File: config.mk
export PLATFORM = ihp-sg13g2
export DESIGN_NAME = bip2_control
export DESIGN_NICKNAME = d
export VERILOG_FILES = /design/src/rtl/bip2_control.sv
export SDC_FILE = /design/constraint.sdc
export NUM_CORES = 1
export LEC_CHECK = 0
export BUFFER_PORTS_ARGS = -buffer_cell sg13g2_buf_2
export CAP_MARGIN = 20
export CORE_MARGIN = 22
export CORE_UTILIZATION = 55
export CTS_BUF_LIST = sg13g2_buf_4
export DETAILED_ROUTE_END_ITERATION = 8
export HOLD_SLACK_MARGIN = 0.06
export PLACE_DENSITY = 0.88
export SYNTH_ARGS = -nofsm -noshare
export SYNTH_HDL_FRONTEND = slang
export SYNTH_SLANG_ARGS = --single-unit
export TNS_END_PERCENT = 5
File: constraint.sdc
create_clock -name clock_i -period 2 [get_ports clock_i]
set_input_delay 0.4 -clock clock_i [delete_from_list [all_inputs] [get_ports clock_i]]
set_output_delay 0.4 -clock clock_i [all_outputs]
set_load 0.01 [all_outputs]
File: src/rtl/bip2_control.sv
// bip2_control: multicycle control unit for the BIP-2 datapath.
// Fetches 16-bit instructions from combinational program ROM, decodes them and
// drives accumulator/RAM write strobes, operand/ALU selects, the STATUS flags
// and the program counter. Every instruction takes three clocks.
//
// state    | meaning
// ---------+----------------------------------------------------------------
// S_FETCH  | IR captures rom_data_i at pc_o; all strobes low
// S_DECODE | IR fields and selects valid; synchronous RAM read completes
// S_EXEC   | one-cycle WrAcc/WrRam strobe; flags and PC update on leaving
// S_HALT   | absorbing after HLT; pc_o frozen, strobes low, halted_o high

module bip2_control #(
    parameter int MSB_ROM = 11,
    parameter int LSB     = 0,
    parameter int OPC_W   = 5
) (
    input  logic                         clock_i,
    input  logic                         reset_n_i,
    input  logic [OPC_W+MSB_ROM-1:LSB]   rom_data_i,
    input  logic [MSB_ROM-1:LSB]         alu_result_i,
    output logic [MSB_ROM-1:LSB]         pc_o,
    output logic [MSB_ROM-1:LSB]         ram_addr_o,
    output logic [MSB_ROM-1:LSB]         operand_o,
    output logic                         WrAcc,
    output logic                         WrRam,
    output logic [1:0]                   SelA,
    output logic                         SelB,
    output logic                         Op,
    output logic                         flag_z_o,
    output logic                         flag_n_o,
    output logic                         halted_o
);

    localparam int IW = OPC_W + MSB_ROM;

    localparam logic [OPC_W-1:0] OP_HLT  = 5'b00000;
    localparam logic [OPC_W-1:0] OP_STO  = 5'b00001;
    localparam logic [OPC_W-1:0] OP_LD   = 5'b00010;
    localparam logic [OPC_W-1:0] OP_LDI  = 5'b00011;
    localparam logic [OPC_W-1:0] OP_ADD  = 5'b00100;
    localparam logic [OPC_W-1:0] OP_ADDI = 5'b00101;
    localparam logic [OPC_W-1:0] OP_SUB  = 5'b00110;
    localparam logic [OPC_W-1:0] OP_SUBI = 5'b00111;
    localparam logic [OPC_W-1:0] OP_BEQ  = 5'b01000;
    localparam logic [OPC_W-1:0] OP_BNE  = 5'b01001;
    localparam logic [OPC_W-1:0] OP_BGT  = 5'b01010;
    localparam logic [OPC_W-1:0] OP_BGE  = 5'b01011;
    localparam logic [OPC_W-1:0] OP_BLT  = 5'b01100;
    localparam logic [OPC_W-1:0] OP_BLE  = 5'b01101;
    localparam logic [OPC_W-1:0] OP_JMP  = 5'b01110;

    localparam logic [1:0] SEL_A_RAM = 2'd0;
    localparam logic [1:0] SEL_A_IMM = 2'd1;
    localparam logic [1:0] SEL_A_ALU = 2'd2;

    localparam logic [MSB_ROM-1:0] PC_ONE = {{(MSB_ROM-1){1'b0}}, 1'b1};

    typedef enum logic [1:0] {
        S_FETCH  = 2'd0,
        S_DECODE = 2'd1,
        S_EXEC   = 2'd2,
        S_HALT   = 2'd3
    } state_t;

    state_t               state, state_next;
    logic [IW-1:0]        ir, ir_next;
    logic [MSB_ROM-1:0]   pc, pc_next;
    logic                 flag_z, flag_z_next;
    logic                 flag_n, flag_n_next;

    logic [OPC_W-1:0]     opcode;
    logic [MSB_ROM-1:0]   operand;

    logic                 dec_acc_wr;
    logic                 dec_ram_wr;
    logic                 dec_arith;
    logic                 dec_hlt;
    logic                 dec_taken;
    logic [1:0]           dec_sel_a;
    logic                 dec_sel_b;
    logic                 dec_op;

    assign opcode  = ir[IW-1:MSB_ROM];
    assign operand = ir[MSB_ROM-1:0];

    // Instruction decode from IR: strobe classes, selects and branch decision.
    always_comb begin
        dec_acc_wr = 1'b0;
        dec_ram_wr = 1'b0;
        dec_arith  = 1'b0;
        dec_hlt    = 1'b0;
        dec_taken  = 1'b0;
        dec_sel_a  = SEL_A_RAM;
        dec_sel_b  = 1'b0;
        dec_op     = 1'b0;
        unique case (opcode)
            OP_HLT:  dec_hlt = 1'b1;
            OP_STO:  dec_ram_wr = 1'b1;
            OP_LD: begin
                dec_acc_wr = 1'b1;
                dec_sel_a  = SEL_A_RAM;
            end
            OP_LDI: begin
                dec_acc_wr = 1'b1;
                dec_sel_a  = SEL_A_IMM;
            end
            OP_ADD, OP_ADDI, OP_SUB, OP_SUBI: begin
                dec_acc_wr = 1'b1;
                dec_arith  = 1'b1;
                dec_sel_a  = SEL_A_ALU;
                // Bit 0 of the opcode distinguishes the immediate form,
                // bit 1 distinguishes subtract.
                dec_sel_b  = opcode[0];
                dec_op     = opcode[1];
            end
            OP_BEQ:  dec_taken = flag_z;
            OP_BNE:  dec_taken = !flag_z;
            OP_BGT:  dec_taken = !flag_z && !flag_n;
            OP_BGE:  dec_taken = !flag_n;
            OP_BLT:  dec_taken = flag_n;
            OP_BLE:  dec_taken = flag_n || flag_z;
            OP_JMP:  dec_taken = 1'b1;
            default: ;
        endcase
    end

    // Next-state, register-next values and control outputs.
    always_comb begin
        state_next  = state;
        ir_next     = ir;
        pc_next     = pc;
        flag_z_next = flag_z;
        flag_n_next = flag_n;
        WrAcc       = 1'b0;
        WrRam       = 1'b0;
        SelA        = SEL_A_RAM;
        SelB        = 1'b0;
        Op          = 1'b0;
        halted_o    = 1'b0;
        case (state)
            S_FETCH: begin
                ir_next    = rom_data_i;
                state_next = S_DECODE;
            end
            S_DECODE: begin
                SelA       = dec_sel_a;
                SelB       = dec_sel_b;
                Op         = dec_op;
                state_next = S_EXEC;
            end
            S_EXEC: begin
                SelA  = dec_sel_a;
                SelB  = dec_sel_b;
                Op    = dec_op;
                WrAcc = dec_acc_wr;
                WrRam = dec_ram_wr;
                if (dec_arith) begin
                    flag_z_next = (alu_result_i == '0);
                    flag_n_next = alu_result_i[MSB_ROM-1];
                end
                if (dec_hlt) begin
                    state_next = S_HALT;
                end else begin
                    pc_next    = dec_taken ? operand : pc + PC_ONE;
                    state_next = S_FETCH;
                end
            end
            S_HALT: begin
                halted_o = 1'b1;
            end
            default: state_next = S_FETCH;
        endcase
    end

    // State, instruction, PC and STATUS registers.
    always_ff @(posedge clock_i or negedge reset_n_i) begin
        if (!reset_n_i) begin
            state  <= S_FETCH;
            ir     <= '0;
            pc     <= '0;
            flag_z <= 1'b0;
            flag_n <= 1'b0;
        end else begin
            state  <= state_next;
            ir     <= ir_next;
            pc     <= pc_next;
            flag_z <= flag_z_next;
            flag_n <= flag_n_next;
        end
    end

    assign pc_o       = pc;
    assign ram_addr_o = operand;
    assign operand_o  = operand;
    assign flag_z_o   = flag_z;
    assign flag_n_o   = flag_n;

endmodule
==> impl_metrics.json, run 1 <==
{
  "die_x_um": 120,
  "dp_cells": 241,
  "leakagePower_uw": 0.130,
  "critPathKind": "register to register",
  "path_common_cell": "buf_1",
  "synth_comb_area_leader": "simple AND/OR/NAND/NOR gates",
  "busiest_layer": "Metal2",
  "synth_xor_xnor_area_share_pct": 0.456,
  "finClkSkew_ns": 0.00584,
  "drv_fanout": 0,
  "p_total_uw": 2750,
  "wl_metal3_um": 2670,
  "syn_avg_cell_area_um2": 16.9,
  "cts_setup_buffers": 0,
  "routedWlPerCell_um": 27.0,
  "r2r-start": "ir[12]$_DFFE_PN0P_",
  "finalSetupTns_ns": 0,
  "crit_fanout": 8,
  "rows": 19,
  "grt.overflow.total": 0,
  "wl_metal2_um": 3870,
  "antenna_found_initial": 0,
  "ir_drop_v": 0.00483,
  "final_cell_area_mm2": 0.00377,
  "syn-num-nets": 217,
  "wl_um": 6790,
  "period_share_pct": 73.2,
  "finalHoldViolCount": 0,
  "cp_slowest_cell": "and4_1",
  "grt_max_degree": 9,
  "hp-class": "register to register",
  "cts_buffers": 9,
  "post-route-min-period_ns": 1.46,
  "synth_cell_type_count": 29,
  "core_area_mm2": 0.00545,
  "vias": 1538,
  "setup_viol": 0,
  "synth_compound_area_share_pct": 3.53,
  "dr.pass1.iters": 4,
  "cts_resized": 0,
  "drive_gt1_share_pct": 32.7,
  "grt_pass1_wl_um": 10400,
  "fin_nets": 281,
  "die_h_um": 120,
  "ant_nets": 0,
  "viasPerCell": 6.13,
  "place.gp.congestion": 0.520,
  "grtUsageTotal_pct": 6.73,
  "cts_sinks": 31,
  "maxSlewViolCount": 0,
  "outcome": "complete, no violations",
  "tightest_slew_ns": 0.345,
  "pin_count": 71,
  "path_clk_slew_ns": 0.04,
  "crit_start": "ir[12]$_DFFE_PN0P_",
  "cts_buffer_depth": 2,
  "portBuffers": 70,
  "cellPowerDensity_mw_per_mm2": 730,
  "drt-initial-drc-count": 96,
  "antenna_cells": 0,
  "arrival_ns": 1.55,
  "die_area_mm2": 0.0144,
  "worst_ep_required_time_ns": 2.08,
  "metal4RoutedLength_um": 246,
  "ys_seq_area_share_pct": 47.7,
  "critPathLaunchType": "register",
  "path_cells": "buf_1, nor2b_1, a221oi_1, and4_1, buf_1, or4_1, nand4_1",
  "synth_mux_area_share_pct": 9.70,
  "slowest_delay_ns": 0.28,
  "synthCells": 188,
  "fillers": 258,
  "syn2layout_area_growth_pct": 18.5,
  "min_from": "flag_z_o$_DFFE_PN0P_",
  "fin_cells": 251,
  "cap_viol_max_count": 0,
  "clock_latency_ns": 0.22,
  "grt.metal3_usage_pct": 9.19,
  "route.detailed.drc": 0,
  "ys_ff_latch": 31,
  "placed_cell_area_mm2": 0.00363,
  "hold_buffers": 0,
  "rsz0062_at_grt": "no",
  "synth_warnings": 1,
  "dp_hpwl_um": 5400,
  "tritoncts": "done",
  "synth-simple-area-share_pct": 28.7,
  "metal2_usage_pct": 19.0,
  "start_util_pct": 58.4,
  "synth_area_mm2": 0.00318,
  "fmax_mhz": 683,
  "use_metal4_pct": 0,
  "slew_headroom_pct": 86.2,
  "cts-root-buf": "buf_4",
  "end_kind": "register",
  "grt_pass1_vias": 1553,
  "n_tap_cell": 0,
  "h-tree-depth": 3
}
==> metal layers <==
metal	vias up	share of wire (%)
Metal1	803	-
Metal2	692	57
Metal3	43	39
Metal4	0	3.6
Metal5	-	0
==> layout make-up <==
class / instances / area (um2) / area share [%]
flip-flops and latches: 31 / 1520 / 40.3
multi-input cells: 121 / 1350 / 35.8
repair buffers: 85 / 744 / 19.7
clock buffers: 9 / 131 / 3.47
inverters: 4 / 21.8 / 0.578
clock inverters: 1 / 5.44 / 0.144
==> path summary, 6_finish.rpt <==
path,cells after the start,to,slack (ns)
max,7,pc_o[4]$_DFFE_PN0P_,0.54
min,2,flag_z_o$_DFFE_PN0P_,0.33
max reg2reg,7,pc_o[4]$_DFFE_PN0P_,0.54
min reg2reg,2,flag_z_o$_DFFE_PN0P_,0.33
max in group asynchronous,3,pc_o[0]$_DFFE_PN0P_,1.12
min in group asynchronous,1,pc_o[3]$_DFFE_PN0P_,0.43
==> registers in the layout, summed over array words and instances, names as in the netlist <==
| register | count |
|---|---|
| flag_z_o | 1 |
| flag_n_o | 1 |
| pc_o | 11 |
| ir | 16 |
| state | 2 |
==> cell usage after synthesis <==
cell	n	area, um2
nor2_2	1	10.9
nand3b_1	2	25.4
a221oi_1	1	14.5
and4_1	1	14.5
a21oi_1	3	27.2
inv_1	4	21.8
buf_2	3	27.2
nand2b_1	2	18.1
buf_4	3	43.5
nand4_1	12	131
xor2_1	1	14.5
nor2b_1	7	63.5
a22oi_1	2	21.7
buf_1	24	174
nand3_1	21	191
nor3_2	1	16.3
and3_1	3	38.1
nand2_1	14	102
a21o_1	1	12.7
nor3_1	6	54.4
buf_8	2	47.2
dfrbpq_1	31	1520
and2_1	7	63.5
nor2_1	4	29.0
or4_1	7	102
nor4_2	1	21.8
o21ai_1	4	36.3
nor4_1	3	32.7
mux2_1	17	308
==> cell families after synthesis <==
logic type	after synthesis
xor gates and xnor gates	1
muxes	17
buffers and inverters	36
DFF	31
AOI/OAI and AO/OA	11
and+or+nand+nor	92
==> stage by stage <==
step,setup WS (ns),util (%),hold WS [ns]
finish,0.535,69.2,0.335
global route,0.419,69.2,0.343
CTS,0.554,69.2,0.328
detailed placement,0.559,66.7,0.319
global placement,0.616,66.7,0.314
floorplan,0.913,-,0.294
==> power breakdown <==
group / total [uW] / switching [uW] / internal, uW
Clock: 311 / 145 / 166
Combinational: 1070 / 539 / 527
Sequential: 1370 / 183 / 1190
==> critical path: cells and delay by family, from the launching register on <==
kind / cells / cell delay (ns)
buffers and inverters: 2 / 0.32
AO/OA/AOI/OAI: 1 / 0.19
flip-flops: 1 / 0.20
AND/OR/NAND/NOR: 4 / 0.63
==> cell usage in the layout (no fill, tap or decap) <==
cell,count
nand2_1,14
buf_1,15
nand2b_1,2
and4_1,1
nor2_1,4
nor2b_1,7
or4_1,7
nor2_2,1
nor3_2,1
o21ai_1,4
dfrbpq_1,31
nand3b_1,2
a21o_1,1
nor4_2,1
nand3_1,21
a21oi_1,3
and3_1,3
a221oi_1,1
nor3_1,6
mux2_1,17
buf_2,70
inv_1,5
buf_4,9
xor2_1,1
nand4_1,12
and2_1,7
a22oi_1,2
nor4_1,3
Power figures use the tool's default switching activity.
==> inputs of run 2 (changes only) <==
--- a/config.mk
+++ b/config.mk
@@ -8,11 +8,11 @@
 export BUFFER_PORTS_ARGS = -buffer_cell sg13g2_buf_2
 export CAP_MARGIN = 20
 export CORE_MARGIN = 22
-export CORE_UTILIZATION = 55
+export CORE_UTILIZATION = 52
 export CTS_BUF_LIST = sg13g2_buf_4
 export DETAILED_ROUTE_END_ITERATION = 8
 export HOLD_SLACK_MARGIN = 0.06
-export PLACE_DENSITY = 0.88
+export PLACE_DENSITY = 0.84
 export SYNTH_ARGS = -nofsm -noshare
 export SYNTH_HDL_FRONTEND = slang
 export SYNTH_SLANG_ARGS = --single-unit
==> constraint.sdc (replaced) <==
create_clock -name clock_i -period 1.4 [get_ports clock_i]
set_input_delay 0.28 -clock clock_i [delete_from_list [all_inputs] [get_ports clock_i]]
set_output_delay 0.28 -clock clock_i [all_outputs]
set_load 0.01 [all_outputs]
==> run 2 against run 1 <==
  * Sequential share of layout area shrank 0.57 points
  * Cell area rose by 1.4%
  * Register-to-register slack worse by 0.44 ns
  * Wire length increased by 2.2%
  * Clock power up 40%
  * Count of clock-buffer cells in the layout unchanged
  * First-iteration DRC count increased by 2.1%
  * Largest power group unchanged
==> impl_metrics.json, run 2 (synthesis gave the netlist of run 1 again) <==
{
  "antenna_found_initial": 0,
  "critPathLaunchType": "register",
  "grt.overflow.total": 0,
  "arrival_ns": 1.39,
  "cts_buffers": 9,
  "core_area_mm2": 0.00588,
  "ant_nets": 0,
  "dr.pass1.iters": 4,
  "vias": 1557,
  "worst_ep_required_time_ns": 1.48,
  "min_from": "rom_data_i[3]",
  "die_area_mm2": 0.0149,
  "finalCoreUtilization_pct": 65.0,
  "cts-root-buf": "buf_4",
  "cts_setup_buffers": 0,
  "routedWlPerCell_um": 27.1,
  "rsz0062_at_grt": "no",
  "maxSlewViolCount": 0,
  "outcome": "complete, no violations",
  "rows": 20,
  "largest_reg_flops": 16,
  "n_tap_cell": 0,
  "h-tree-depth": 3,
  "finalSetupTns_ns": 0,
  "end_kind": "register",
  "fmax_mhz": 764,
  "ir_drop_v": 0.00855,
  "clock_latency_ns": 0.22,
  "period_share_pct": 93.5,
  "start_util_pct": 54.1,
  "finClkSkew_ns": 0.00904,
  "post-route-min-period_ns": 1.31,
  "drive_gt1_share_pct": 33.6,
  "grt_max_degree": 9,
  "cts_sinks": 31,
  "slowest_delay_ns": 0.26,
  "final_cell_mix": "buf_2, dfrbpq_1, nand3_1",
  "path_clk_slew_ns": 0.04,
  "placed_cell_area_mm2": 0.00368,
  "viasPerCell": 6.08,
  "tightest_slew_ns": 0.283,
  "cts_buffer_depth": 2,
  "cellPowerDensity_mw_per_mm2": 1040,
  "path_cells": "nor2b_1, a221oi_1, and4_2, buf_1, or4_1, nand4_1",
  "die_x_um": 122,
  "finalHoldViolCount": 0,
  "hp-class": "input port to register",
  "drv_fanout": 0,
  "cp_slowest_cell": "and4_2",
  "setup_viol": 0,
  "hold_buffers": 0,
  "grt_pass1_vias": 1501,
  "leakagePower_uw": 0.153,
  "fin_hold_ws_ns": 0.236,
  "cp_top_family": "simple AND/OR/NAND/NOR gates",
  "drt-initial-drc-count": 98,
  "antenna_cells": 0,
  "grt_pass1_wl_um": 10400,
  "path_buf_inv": 1,
  "r2r-start": "ir[12]$_DFFE_PN0P_",
  "wl_um": 6940,
  "slew_headroom_pct": 88.7,
  "final_common_cell": "buf_2",
  "grtUsageTotal_pct": 6.66,
  "cts_resized": 0,
  "critPathKind": "register to register",
  "crit_start": "ir[12]$_DFFE_PN0P_",
  "cap_viol_max_count": 0,
  "final_cell_area_mm2": 0.00382,
  "crit_fanout": 8,
  "syn2layout_area_growth_pct": 20.2,
  "dp_hpwl_um": 5630,
  "die_h_um": 122,
  "route.detailed.drc": 0,
  "place.gp.congestion": 0.505,
  "portBuffers": 70,
  "fin_nets": 286,
  "pin_count": 71,
  "top_register": "ir",
  "tritoncts": "done"
}
run 2: final cells by class:
| cell class | instances | area (um2) |
|---|---|---|
| fillers | 297 | 2060 |
| flip-flops and latches | 31 | 1520 |
| multi-input cells | 121 | 1360 |
| repair buffers | 90 | 789 |
| clock buffers | 9 | 131 |
| inverters | 4 | 21.8 |
| clock inverters | 1 | 5.44 |
run 2: routing by layer:
layer   wire length [um]  GRT usage, %  vias up
Metal3              2590          8.63       52
Metal5                 2             0        -
Metal4               285         0.132        2
Metal2              4060          19.3      689
Metal1                 -             -      814
run 2: final timing paths:
| path | to | slack, ns | depth (start not counted) |
|---|---|---|---|
| max in group asynchronous | pc_o[9]$_DFFE_PN0P_ | 0.78 | 2 |
| min in group asynchronous | flag_z_o$_DFFE_PN0P_ | 0.30 | 1 |
| max reg2reg | pc_o[5]$_DFFE_PN0P_ | 0.09 | 6 |
| min reg2reg | pc_o[3]$_DFFE_PN0P_ | 0.34 | 2 |
| max | pc_o[5]$_DFFE_PN0P_ | 0.09 | 6 |
| min | ir[3]$_DFFE_PN0P_ | 0.24 | 3 |
run 2: tightest hold or removal path: cells and delay by family:
| family | cells | cell delay [ns] |
|---|---|---|
| buffers and inverters | 1 | 0.06 |
| AO/OA/AOI/OAI | 1 | 0.04 |
| AND/OR/NAND/NOR | 1 | 0.03 |
run 2: power breakdown:
group | internal, uW | switching (uW)
Clock | 237 | 199
Sequential | 1700 | 289
Combinational | 791 | 771
Total | 2730 | 1260
run 2: per-stage QoR:
| step | total power (uW) | std cells | worst slack [ns] |
|---|---|---|---|
| floorplan | 3080 | 188 | 0.313 |
| global placement | 3500 | 246 | 0.148 |
| detailed placement | 3560 | 246 | 0.0688 |
| CTS | 4010 | 256 | 0.0450 |
| global route | 4230 | 256 | 0.00318 |
| finish | 3990 | 256 | 0.0911 |
==> inputs of run 3 (changes only) <==
--- a/config.mk
+++ b/config.mk
@@ -11,6 +11,7 @@
 export CORE_UTILIZATION = 52
 export CTS_BUF_LIST = sg13g2_buf_4
 export DETAILED_ROUTE_END_ITERATION = 8
+export GPL_TIMING_DRIVEN = 0
 export HOLD_SLACK_MARGIN = 0.06
 export PLACE_DENSITY = 0.84
 export SYNTH_ARGS = -nofsm -noshare
==> run 3 against run 2 <==
  * Hold slack got worse by 0.0089 ns
  * Maximum frequency decreased by 0.32%
  * Register-to-register slack about the same
  * Die area unchanged
  * Non-clock buffer count increased by 27
  * Setup slack got worse by 0.0043 ns
  * Highest routed layer is now Metal4
==> impl_metrics.json, run 3 (synthesis gave the netlist of run 1 again) <==
{
  "grt.overflow.total": 0,
  "drive_gt1_share_pct": 35.3,
  "place.gp.congestion": 0.504,
  "cap_viol_max_count": 0,
  "path_clk_slew_ns": 0.04,
  "hp-class": "input port to register",
  "path_buf_inv": 3,
  "viasPerCell": 5.72,
  "post-route-min-period_ns": 1.31,
  "vias": 1620,
  "fin_cells": 283,
  "largest_reg_flops": 16,
  "leakagePower_uw": 0.135,
  "finalCoreUtilization_pct": 70.6,
  "tritoncts": "done",
  "pin_count": 71,
  "r2r_slack_ns": 0.09,
  "die_h_um": 122,
  "fin_hold_ws_ns": 0.227,
  "arrival_ns": 1.41,
  "antenna_found_initial": 0,
  "critPathKind": "register to register",
  "routedWlPerCell_um": 26.5,
  "drt-initial-drc-count": 51,
  "crit_fanout": 8,
  "top_register": "ir",
  "grt_pass1_wl_um": 11000,
  "cp_top_family": "simple AND/OR/NAND/NOR gates",
  "h-tree-depth": 3,
  "route.detailed.drc": 0,
  "outcome": "complete, no violations",
  "cts_buffers": 9,
  "rows": 20,
  "fmax_mhz": 762,
  "die_area_mm2": 0.0149,
  "drv_fanout": 0,
  "path_cells": "buf_8, nor2b_2, a221oi_1, and4_2, buf_8, buf_4, nand3_1, nand4_1",
  "antenna_cells": 0,
  "end_kind": "register",
  "path_common_cell": "buf_8",
  "start_util_pct": 54.1,
  "portBuffers": 70,
  "syn2layout_area_growth_pct": 30.4,
  "placed_cell_area_mm2": 0.00392,
  "worst_ep_required_time_ns": 1.49,
  "cts_buffer_depth": 2,
  "maxSlewViolCount": 0,
  "grt_max_degree": 9,
  "cp_slowest_cell": "and4_2",
  "ir_drop_v": 0.00884,
  "tightest_slew_ns": 0.246,
  "n_tap_cell": 0,
  "cts_sinks": 31,
  "hold_buffers": 0,
  "slowest_delay_ns": 0.26,
  "final_common_cell": "buf_2",
  "dp_cells": 273,
  "ant_nets": 0,
  "cts-root-buf": "buf_4",
  "fin_nets": 313,
  "wl_um": 7490,
  "p_total_uw": 4390,
  "dr.pass1.iters": 4,
  "period_share_pct": 93.8,
  "critPathLaunchType": "register",
  "finalHoldViolCount": 0,
  "finClkSkew_ns": 0.00478,
  "final_cell_mix": "buf_2, buf_1, dfrbpq_1",
  "regArea_mm2": 0.00152,
  "die_x_um": 122,
  "dp_hpwl_um": 5920,
  "setup_viol": 0,
  "grt_pass1_vias": 1639,
  "cellPowerDensity_mw_per_mm2": 1060,
  "clock_latency_ns": 0.22,
  "slew_headroom_pct": 90.2,
  "final_cell_area_mm2": 0.00415,
  "core_area_mm2": 0.00588,
  "fillers": 302,
  "grtUsageTotal_pct": 7.12,
  "multi_input_area_mm2": 0.00136
}
## run 3: cell count changes in the layout (fill, tap and decap cells not counted)
| cell | before | now |
|---|---|---|
| dfrbpq_2 | 0 | 3 |
| buf_2 | 71 | 74 |
| buf_1 | 18 | 35 |
| dfrbpq_1 | 31 | 28 |
| nor2b_2 | 0 | 1 |
| buf_8 | 0 | 7 |
| nor2b_1 | 7 | 6 |
## run 3: final timing paths
path                                        end                  from  depth (start not counted)
max                         pc_o[5]$_DFFE_PN0P_    ir[12]$_DFFE_PN0P_                          8
min                           ir[3]$_DFFE_PN0P_         rom_data_i[3]                          3
max reg2reg                 pc_o[5]$_DFFE_PN0P_    ir[12]$_DFFE_PN0P_                          8
min reg2reg                flag_z_o$_DFFE_PN0P_  flag_z_o$_DFFE_PN0P_                          2
max in group asynchronous  state[0]$_DFFE_PN0P_             reset_n_i                          4
min in group asynchronous   pc_o[8]$_DFFE_PN0P_             reset_n_i                          2
## run 3: cell type report
class	count	share of cell area (%)
sequential	31	36.7
multi-input combinational	121	32.8
timing repair buffer	88	20.6
buffer	29	5.99
clock inverter	1	0.131
clock buffer	9	3.15
inverter	4	0.525
## run 3: report_power, final
part	switching (uW)	internal, uW
combinational	888	1090
clock	198	236
sequential	267	1710
total	1350	3030
## run 3: metrics by stage
| stage | worst slack [ns] | setup TNS [ns] |
|---|---|---|
| finish | 0.0868 | 0 |
| floorplan | 0.313 | 0 |
| detailed placement | -0.157 | -1.04 |
| global route | -0.00169 | -0.00169 |
| CTS | 0.00239 | 0 |
| global placement | 0.183 | 0 |
## run 3: per-layer routing
layer   part of all wire, %  routed length, um  track usage (%)
Metal3                   39               2890             10.0
Metal5                    0                  0                0
Metal4                  2.9                219           0.0987
Metal2                   59               4380             19.6
## run 3: what timing repair did
item | CTS | global route
setup buffers | 1 | 2
setup endpoints to repair | 10 | 10
resized for setup | 8 | 17
pin swaps | 4 | 9
gates cloned | 0 | 0
## run 3: worst reg2reg max path: stages, from the launching register on
cell,delay [ns]
dfrbpq_2,0.20
buf_8,0.09
nor2b_2,0.08
a221oi_1,0.19
and4_2,0.26
buf_8,0.09
buf_4,0.11
nand3_1,0.11
nand4_1,0.06
